--- config.mk ---
export PLATFORM = asap7
export DESIGN_NAME = intersection_controller
export DESIGN_NICKNAME = d
export VERILOG_FILES = /design/src/rtl/intersection_controller.sv
export SDC_FILE = /design/constraint.sdc
export NUM_CORES = 1
export LEC_CHECK = 0
export BUFFER_PORTS_ARGS = -buffer_cell BUFx2_ASAP7_75t_R
export CAP_MARGIN = 20
export CORE_MARGIN = 2.5
export CORE_UTILIZATION = 50
export CORNER = BC
export DETAILED_ROUTE_END_ITERATION = 16
export PLACE_DENSITY = 0.76
export SLEW_MARGIN = 20
export SYNTH_ARGS = -nofsm -noshare
export SYNTH_HDL_FRONTEND = slang
export SYNTH_SLANG_ARGS = --single-unit
--- constraint.sdc ---
# times in ps, capacitances in fF
create_clock -name clk -period 160 [get_ports clk]
set_input_delay 8 -clock clk [delete_from_list [all_inputs] [get_ports clk]]
set_output_delay 8 -clock clk [all_outputs]
set_load 0.5 [all_outputs]
--- src/rtl/intersection_controller.sv ---
// Four-way intersection sequencer: alternates NS/EW right-of-way through
// LEFT/GREEN/YELLOW/CLEAR, with emergency preemption and pedestrian walk lamps.
module intersection_controller #(
    parameter int LEFT_CYC   = 5,
    parameter int GREEN_CYC  = 10,
    parameter int YELLOW_CYC = 3,
    parameter int CLEAR_CYC  = 1,
    parameter int CW         = 5
) (
    input  logic       clk,
    input  logic       rst,
    input  logic       emergency,
    input  logic       ped_req_ns,
    input  logic       ped_req_ew,
    output logic [3:0] ns_out,
    output logic [3:0] ew_out,
    output logic       walk_ns,
    output logic       walk_ew,
    output logic [2:0] phase,
    output logic       dir
);

    typedef enum logic [2:0] {
        S_LEFT    = 3'd0,
        S_GREEN   = 3'd1,
        S_YELLOW  = 3'd2,
        S_CLEAR   = 3'd3,
        S_PREEMPT = 3'd4
    } state_e;

    localparam logic [CW-1:0] LEFT_LD   = CW'(LEFT_CYC - 1);
    localparam logic [CW-1:0] GREEN_LD  = CW'(GREEN_CYC - 1);
    localparam logic [CW-1:0] YELLOW_LD = CW'(YELLOW_CYC - 1);
    localparam logic [CW-1:0] CLEAR_LD  = CW'(CLEAR_CYC - 1);

    localparam logic [3:0] HEAD_LEFT   = 4'b1001;
    localparam logic [3:0] HEAD_GREEN  = 4'b0100;
    localparam logic [3:0] HEAD_YELLOW = 4'b0010;
    localparam logic [3:0] HEAD_RED    = 4'b0001;

    state_e        state_q, state_d;
    logic          dir_q, dir_d;
    logic [CW-1:0] cnt_q, cnt_d;
    logic          resume_q, resume_d;
    logic          forced_q, forced_d;
    logic          pend_ns_q, pend_ns_d;
    logic          pend_ew_q, pend_ew_d;
    logic          walk_on_q, walk_on_d;

    always_comb begin
        state_d   = state_q;
        dir_d     = dir_q;
        cnt_d     = cnt_q - 1'b1;
        resume_d  = resume_q;
        forced_d  = forced_q;
        pend_ns_d = pend_ns_q | ped_req_ns;
        pend_ew_d = pend_ew_q | ped_req_ew;
        walk_on_d = walk_on_q;

        case (state_q)
            S_LEFT, S_GREEN: begin
                if (emergency) begin
                    state_d  = S_YELLOW;
                    cnt_d    = YELLOW_LD;
                    forced_d = 1'b1;
                end else if (cnt_q == '0) begin
                    if (state_q == S_LEFT) begin
                        state_d   = S_GREEN;
                        cnt_d     = GREEN_LD;
                        walk_on_d = dir_q ? (pend_ew_q | ped_req_ew) : (pend_ns_q | ped_req_ns);
                    end else begin
                        state_d = S_YELLOW;
                        cnt_d   = YELLOW_LD;
                        // A press in the completing cycle survives the clear.
                        if (dir_q) pend_ew_d = ped_req_ew;
                        else       pend_ns_d = ped_req_ns;
                    end
                end
            end
            S_YELLOW: begin
                if (cnt_q == '0) begin
                    // A forced yellow re-serves the interrupted direction afterwards.
                    resume_d = forced_q ? dir_q : ~dir_q;
                    forced_d = 1'b0;
                    if (emergency) begin
                        state_d = S_PREEMPT;
                        cnt_d   = cnt_q;
                    end else begin
                        state_d = S_CLEAR;
                        cnt_d   = CLEAR_LD;
                    end
                end
            end
            S_CLEAR: begin
                if (emergency) begin
                    state_d = S_PREEMPT;
                    cnt_d   = cnt_q;
                end else if (cnt_q == '0) begin
                    state_d = S_LEFT;
                    cnt_d   = LEFT_LD;
                    dir_d   = resume_q;
                end
            end
            S_PREEMPT: begin
                cnt_d = cnt_q;
                if (!emergency) begin
                    state_d = S_CLEAR;
                    cnt_d   = CLEAR_LD;
                end
            end
            default: begin
                state_d = S_LEFT;
                cnt_d   = LEFT_LD;
            end
        endcase
    end

    // NOTE: state registers use non-blocking assignments so every flop samples pre-edge values.
    always_ff @(posedge clk or posedge rst) begin
        if (rst) begin
            state_q   <= S_LEFT;
            dir_q     <= 1'b0;
            cnt_q     <= LEFT_LD;
            resume_q  <= 1'b0;
            forced_q  <= 1'b0;
            pend_ns_q <= 1'b0;
            pend_ew_q <= 1'b0;
            walk_on_q <= 1'b0;
        end else begin
            state_q   <= state_d;
            dir_q     <= dir_d;
            cnt_q     <= cnt_d;
            resume_q  <= resume_d;
            forced_q  <= forced_d;
            pend_ns_q <= pend_ns_d;
            pend_ew_q <= pend_ew_d;
            walk_on_q <= walk_on_d;
        end
    end

    logic [3:0] own_head;

    always_comb begin
        own_head = HEAD_RED;
        case (state_q)
            S_LEFT:   own_head = HEAD_LEFT;
            S_GREEN:  own_head = HEAD_GREEN;
            S_YELLOW: own_head = HEAD_YELLOW;
            default:  own_head = HEAD_RED;
        endcase
        ns_out = dir_q ? HEAD_RED : own_head;
        ew_out = dir_q ? own_head : HEAD_RED;
    end

    assign walk_ns = walk_on_q & (state_q == S_GREEN) & ~dir_q;
    assign walk_ew = walk_on_q & (state_q == S_GREEN) & dir_q;
    assign phase   = state_q;
    assign dir     = dir_q;

endmodule
[Word-level counts from Yosys, hierarchy flattened]
Index checks and enable logic that the tools add are counted.
Cells by class
  $add $sub $neg: 1
  multipliers: 0
  divide/modulo/power cells: 0
  order comparisons: 0
  equality and inequality tests: 10
  shift-type cells: 0
  mux-type cells: 35
  bitwise operators: 7
  reduce and logical (&&, ||, !) cells: 9
Operators with widths (count)
  $mux 5: 6
  $mux 3: 7
  $pmux 5 s4: 1
  $mux 1: 14
  $mux 4: 3
  $pmux 3 s4: 1
  $pmux 4 s3: 1
  $ne 2x2->1 const B: 4
  $reduce_and 4->1: 2
  $eq 3x2->1 const B: 2
  $ne 3x3->1 const B: 2
  $reduce_and 3->1: 2
  $logic_not 5->1: 1
  $sub 5x1->5 const B: 1
  $and 1x1->1: 3
  $eq 3x1->1 const B: 1
  $eq 3x3->1 const B: 1
  $logic_not 3->1: 1
  $mux 2: 1
  $not 1->1: 2
  $or 1x1->1: 2
  $pmux 1 s2: 1
  $reduce_and 2->1: 1
  $reduce_bool 2->1: 1
  $reduce_or 2->1: 1
Storage, ports and cells
  bits in registers: 14
  latch bits: 0
  bits in writable memories: 0
  bits in read-only memories: 0
  bits of input ports: 5
  output and inout port bits: 14
  logic and storage cells: 70
  memories: 0

[Longest topological paths before layout]
Gate-level depths: netlist of the first run.
  depth after elaboration: 6
  mapped depth: 5
  gate-level depth less buffers: 4

[Least setup slack after synthesis of the first run]
OpenSTA, ideal clock, no wires.
  path kind: register to register
  start: register cnt_q[0]
  end: register cnt_q[2]
  setup time: 14.8 ps
  arrival time: 156.9 ps
  data required time: 145.2 ps
  slack: -11.7 ps
  stages on the path, launching flop included: 6
  path buffers: 1
  period minus slack after synthesis: 171.7 ps
  cell sequence: DFFASRHQNx1 -> BUFx6f -> AND5x2 -> OA211x2 -> OA21x2 -> AO221x2
On the way
  cells in the longest elaborated chain, start to end: 4
  elaborated cells on any way between the ends: 8
  those cells by class: add/sub: 1; mux: 6; reduce/logical: 1
RTL lines
  start: declaration: line 43  | logic [CW-1:0] cnt_q, cnt_d;
  start signal: assignment: line 132  | cnt_q <= cnt_d;
  $sub 5x1->5 / $logic_not 5->1 (equally long branches)
  $mux 5, on equally long branches: line 98, 66
  $mux 5, on equally long branches: line 95, 62
  $pmux 5 s4 (*): line 60  | case (state_q)
Every way passes the cells marked *; elsewhere a longest branch is shown, timed or not. The select of a mux whose other input is x is not followed.
A chain may end at the register's enable or synchronous reset.

[Worst setup path in the final report of the first run]
  start: register state_q[2], in the netlist phase[2]
  end: output port ew_out[0]
On the way
  cells in the longest elaborated chain, start to end: 3
  elaborated cells on any way between the ends: 5
  those cells by class: eq/ne: 2; mux: 2; reduce/logical: 1
RTL lines
  start: declaration: line 41  | state_e state_q, state_d;
  start signal: assignment: line 130  | state_q <= state_d;
  $eq 3x2->1, or another cell as far along: line 145  | case (state_q)
  $pmux 4 s3 (*): line 145
  $mux 4 (*): line 152  | ew_out = dir_q ? own_head : HEAD_RED;
  end: declaration: line 16  | output logic [3:0] ew_out,
Every way passes the cells marked *; elsewhere a longest branch is shown, timed or not.

==> results of run 1 <==
sequential cells by signal, summed over array words and instances, names as in the netlist:
name / count
pend_ew_q: 1
walk_on_q: 1
phase: 3
cnt_q: 5
dir: 1
forced_q: 1
pend_ns_q: 1
resume_q: 1
worst paths after layout:
kind | start | to | slack, ps | depth (start not counted)
max reg2reg | phase[2] | cnt_q[0] | -12 | 5
max | phase[2] | ew_out[0] | -16 | 6
min reg2reg | forced_q | forced_q | 41 | 1
min | rst | pend_ew_q | 2 | 4
max in group asynchronous | rst | cnt_q[2] | 132 | 4
min in group clk | emergency | phase[2] | 9 | 3
cells in the mapped netlist (4+ instances only):
cell / instances
AND4x1: 4
BUFx6f: 4
OA211x2: 4
AND2x2: 5
BUFx2: 4
OR3x1: 8
INVx1: 12
NOR2x1: 11
AO21x1: 7
DFFASRHQNx1: 14
AOI21x1: 4
final cells by class:
cell class	count	area [um2]
tap	38	1.108
timing repair buffer	61	5.409
sequential	14	5.307
clock buffer	3	0.2187
inverter	15	0.7582
tie	14	0.6124
multi-input combinational	75	8.544
fill	130	6.022
layer usage:
| metal | routed length (um) | vias up | global-route usage [%] |
|---|---|---|---|
| M1 | - | 524 | - |
| M2 | 129 | 735 | 7.996 |
| M3 | 200 | 90 | 8.666 |
| M4 | 38 | 20 | 1.272 |
| M5 | 21 | 0 | 1.946 |
| M6 | 0 | 0 | 0 |
| M7 | 0 | - | 0 |
cells by family after synthesis:
family | synth area share, %
AO/OA/AOI/OAI | 23.97
buffers and inverters | 10.89
flip-flops | 34.77
other | 0.2865
adder cells (fa/ha/maj) | 0.8596
XOR/XNOR | 2.101
AND/OR/NAND/NOR | 27.13
through the flow:
step | TNS [ps] | utilization [%] | instance area, um2
3_5_place_dp | -20.62 | 69.62 | 19.48
3_3_place_gp | -13.12 | 69.62 | 19.48
5_1_grt | -167.1 | 78.48 | 21.96
2_1_floorplan | -16.36 | - | 15.85
4_1_cts | -123.0 | 76.03 | 21.27
6_report | -117.4 | 78.48 | 21.96
power groups by stage:
stage	Clock [mW]	Sequential [mW]	Combinational, mW
2_1_floorplan	0	0.246	0.536
3_3_place_gp	0	0.259	0.717
3_5_place_dp	0	0.260	0.724
4_1_cts	0.0668	0.247	0.828
5_1_grt	0.0707	0.249	0.915
6_report	0.0677	0.246	0.885
timing repair:
action                                  in CTS  in global routing
gates cloned                                 0                  0
endpoints found under the setup margin      12                 19
resized for setup                           13                  6
hold endpoints to repair                    16                  0
hold buffers                                 5                  0
pin swaps                                    8                  3
setup buffers                               10                  6
critical path: stages, from the launching register on:
cell and delay, ps:
DFFASRHQNx1 54, BUFx6f 18, NAND2x2 6, OR3x1 23, INVx1 13, NOR2x1 9, BUFx3 13
==> results_dict.tcl, run 1 <==
set metrics [dict create \
    status "complete, but fails checks" \
    violations "setup timing" \
    syn-cell-area_um2 15.27 \
    worst-setup-path-type "reg -> out" \
    synthCells 114 \
    synth-seq-cells 14 \
    avgSynthCellArea_um2 0.1339 \
    final_cell_mix "BUFx3, BUFx2, DFFASRHQNx1, TIEHIx1, INVx1" \
    fin_crit_sh_pct 110.0 \
    p_int_mw 0.7259 \
    async_flop_share_pct 100.0 \
    grt.total_usage_pct 4.110 \
    fin_total_pwr_mw 1.199 \
    synth_top_area_cell "DFFASRHQNx1" \
    yosys.cell_types.count 33 \
    place_inst 197 \
    fmaxAchievable_mhz 5684 \
    cts_tree "done" \
    p_sw_mw 0.4732 \
    die_y_um 10.53 \
    hold_viol 0 \
    synth_ff_type "DFFASRHQNx1" \
    dieWidth_um 10.53 \
    nNetsFinal 189 \
    vias 1369 \
    netlist.area_leader.share_pct 34.77 \
    drtIter0Drc 20 \
    ir_drop_uv 26800 \
    grt_pass1_wl_um 601 \
    yosysWarnings 1 \
    cp_max_fo 3 \
    final_max_slew_viol_count 0 \
    wire_per_inst_um 1.773 \
    drtPass1Iterations 3 \
    maxCapViolCount 0 \
    p_comb_share_pct 73.8 \
    cp.arrival_ps 168 \
    drc 0 \
    cp-start-kind "flip-flop" \
    initial_utilization_pct 54.56 \
    grt_overflow 0 \
    worst_pin_slew_ps 39.94 \
    fin_crit_ps 175.9 \
    clk_pin_slew_ps 19 \
    grt_max_degree 15 \
    layout_setup_ws_ps -15.94 \
    cts_made_buffers 3 \
    fin_skew_ps 2.061 \
    ios 19 \
    yosysSeqAreaShare_pct 34.77 \
    gp_congestion 0.5124 \
    insertion_delay_ps 31 \
    antenna_cells 0 \
    power_frac_seq_pct 20.6 \
    p_sw_share_pct 39.46 \
    synth_area_leaders "DFFASRHQNx1, NOR2x1, OR3x1" \
    whs_ps 1.525 \
    cts_buffer_depth 2 \
    grt_pass1_vias 1271 \
    wl_um 390 \
    finalNonFillerCells 220 \
    htreeDepth 1 \
    hp-class "in -> async" \
    slew_headroom_pct 87.52 \
    end_kind "primary output" \
    setup_viol 15 \
    root_buffer "BUFx2" \
    clock_sink_count 14 \
    drtAntennaViolNets 0 \
    clkPwrFrac_pct 5.6 \
    p_per_area_mw_per_mm2 54610 \
    core_area_um2 27.98 \
    die-area_um2 110.8 \
    crit_required_ps 152 \
    area_delta_synth_final_pct 43.84 \
    dp_slack_ps -7.254 \
    rsz0062_at_grt "yes" \
    place_hpwl_um 278.5 \
    p_leak_nw 13.63 \
    io_buffers 18 \
    rows 19 \
    drive_gt1_share_pct 52.20 \
    avgViaCountPerCell 6.223 \
    layout_commonest_cell "BUFx3" \
]
Note: power is estimated with default switching activity, not from simulation.
==> run 2, diff against run 1 <==
- CTS_BUF_LIST: not set -> BUFx8_ASAP7_75t_R
==> run 2 against run 1 <==
Net effect:
- the run still ends with setup timing unresolved
- clock power is 91% higher
- design area is 0.13% higher
- maximum frequency is 1.3% higher
- critical path depth stayed put
- wire length is 3.3% higher
- die area stayed put
- register-to-register slack better by 2 ps
- clock skew is 1.1 ps lower
- worst hold slack better by 0.97 ps
- critical path type unchanged
- highest routed layer unchanged
==> results_dict.tcl, run 2 (same netlist as run 1, synthesis figures left out) <==
set metrics [dict create \
    hp-class "in -> async" \
    worst_pin_slew_ps 42.39 \
    fin_area_um2 21.99 \
    cts_made_buffers 3 \
    slew_headroom_pct 86.75 \
    die_y_um 10.53 \
    avgViaCountPerCell 6.161 \
    grt.total_usage_pct 4.297 \
    rsz0062_at_grt "yes" \
    drive_gt1_share_pct 51.67 \
    placed_cell_area_um2 19.48 \
    whs_ps 2.495 \
    ios 19 \
    wire_per_inst_um 1.849 \
    end_kind "primary output" \
    antenna_cells 0 \
    cts_buffer_depth 2 \
    fin_skew_ps 0.9726 \
    initial_utilization_pct 54.56 \
    drc 0 \
    wl_um 403 \
    grt_pass1_vias 1303 \
    fin_crit_sh_pct 108.6 \
    place_hpwl_um 278.5 \
    m3WireLength_um 207 \
    final_cell_mix "BUFx3, BUFx2, DFFASRHQNx1, TIEHIx1, INVx1" \
    hold_viol 0 \
    nNetsFinal 187 \
    grt_overflow 0 \
    drtAntennaViolNets 0 \
    gp_congestion 0.5124 \
    root_buffer "BUFx8" \
    wl_m4_um 43 \
    fin_util_pct 78.58 \
    r2r_slack_ps -10 \
    p_sw_share_pct 38.13 \
    fin_total_pwr_mw 1.251 \
    ir_drop_uv 28210 \
    core_area_um2 27.98 \
    p_comb_share_pct 69.9 \
    finalNonFillerCells 218 \
    r2r_cells 5 \
    drtIter0Drc 24 \
    insertion_delay_ps 33 \
    die-area_um2 110.8 \
    clock_sink_count 14 \
    grt_max_degree 15 \
    grt_pass1_wl_um 623 \
    area_delta_synth_final_pct 44.03 \
    worst-setup-path-type "reg -> out" \
    cts_tree "done" \
    dieWidth_um 10.53 \
    routed.top_layer "M5" \
    setup_viol 13 \
    p_per_area_mw_per_mm2 56900 \
    fmaxAchievable_mhz 5756 \
    rr_endpoint "cnt_q[0]" \
    clk_pin_slew_ps 9 \
    regMostFlops "cnt_q" \
    place_inst 197 \
    layout_setup_ws_ps -13.74 \
    status "complete, but fails checks" \
    htreeDepth 1 \
    maxCapViolCount 0 \
    rows 19 \
    p_sw_mw 0.4770 \
    power_frac_seq_pct 19.8 \
    clkPwrFrac_pct 10.3 \
    p_leak_nw 13.45 \
    reg2reg_from "phase[2]" \
    vias 1343 \
    largest_reg_flops 5 \
    routedLengthm2_um 130 \
    fin_crit_ps 173.7 \
    cp-start-kind "flip-flop" \
    setup_tns_ps -87.97 \
    cp.arrival_ps 166 \
    final_max_slew_viol_count 0 \
    layout_commonest_cell "BUFx3" \
    p_int_mw 0.7739 \
    cp_max_fo 3 \
    violations "setup timing" \
    dp_slack_ps -7.254 \
    drtPass1Iterations 3 \
    crit_required_ps 152 \
    io_buffers 18 \
]
-- run 2: changes by cell type in the layout (fill, tap and decap cells not counted) --
cell,change
BUFx3,-1
BUFx2,-3
INVx6,+1
BUFx8,+3
INVx5,-1
BUFx6f,-1
AND2x2,+1
AND2x4,-1
-- run 2: layout make-up --
type / count / area [um2]
Tap cell: 38 / 1.108
Multi-Input combinational cell: 75 / 8.486
Inverter: 15 / 0.7727
Fill cell: 131 / 5.992
Tie cell: 14 / 0.6124
Clock buffer: 3 / 0.5249
Sequential cell: 14 / 5.307
Timing Repair Buffer: 59 / 5.176
-- run 2: timing repair --
| item | in CTS | in global routing |
|---|---|---|
| hold buffers | 5 | 0 |
| resized for setup | 15 | 3 |
| setup endpoints to repair | 12 | 17 |
| pin swaps | 12 | 2 |
| endpoints found under the hold margin | 16 | 0 |
| setup buffers | 9 | 5 |
-- run 2: layer usage --
layer	GRT usage (%)	up-vias
M1	-	520
M2	7.996	705
M3	9.267	97
M4	1.490	21
M5	2.020	0
M6	0	0
M7	0	-
-- run 2: critical path: stages, from the launching register on --
cell,delay [ps]
DFFASRHQNx1,51
BUFx6f,18
NAND2x2,6
OR3x1,23
BUFx3,15
NOR2x1,7
BUFx3,13
-- run 2: power by group through the flow --
stage	Sequential (mW)	Combinational, mW	Clock, mW
after detailed placement	0.260	0.724	0
after global routing	0.251	0.904	0.134
after global placement	0.259	0.717	0
after floorplan	0.246	0.536	0
after CTS	0.248	0.826	0.129
final	0.248	0.874	0.129
-- run 2: worst max-delay path by stage --
stage / from / endpoint / slack (ps) / cells after the start
finish: phase[2] / walk_ew / -14 / 6
global route: phase[2] / walk_ew / -20 / 6
CTS: phase[2] / walk_ew / -16 / 6
detailed placement: cnt_q[1] / cnt_q[2] / -7 / 4
global placement: cnt_q[1] / cnt_q[2] / -4 / 4
floorplan: cnt_q[0] / cnt_q[2] / -12 / 5
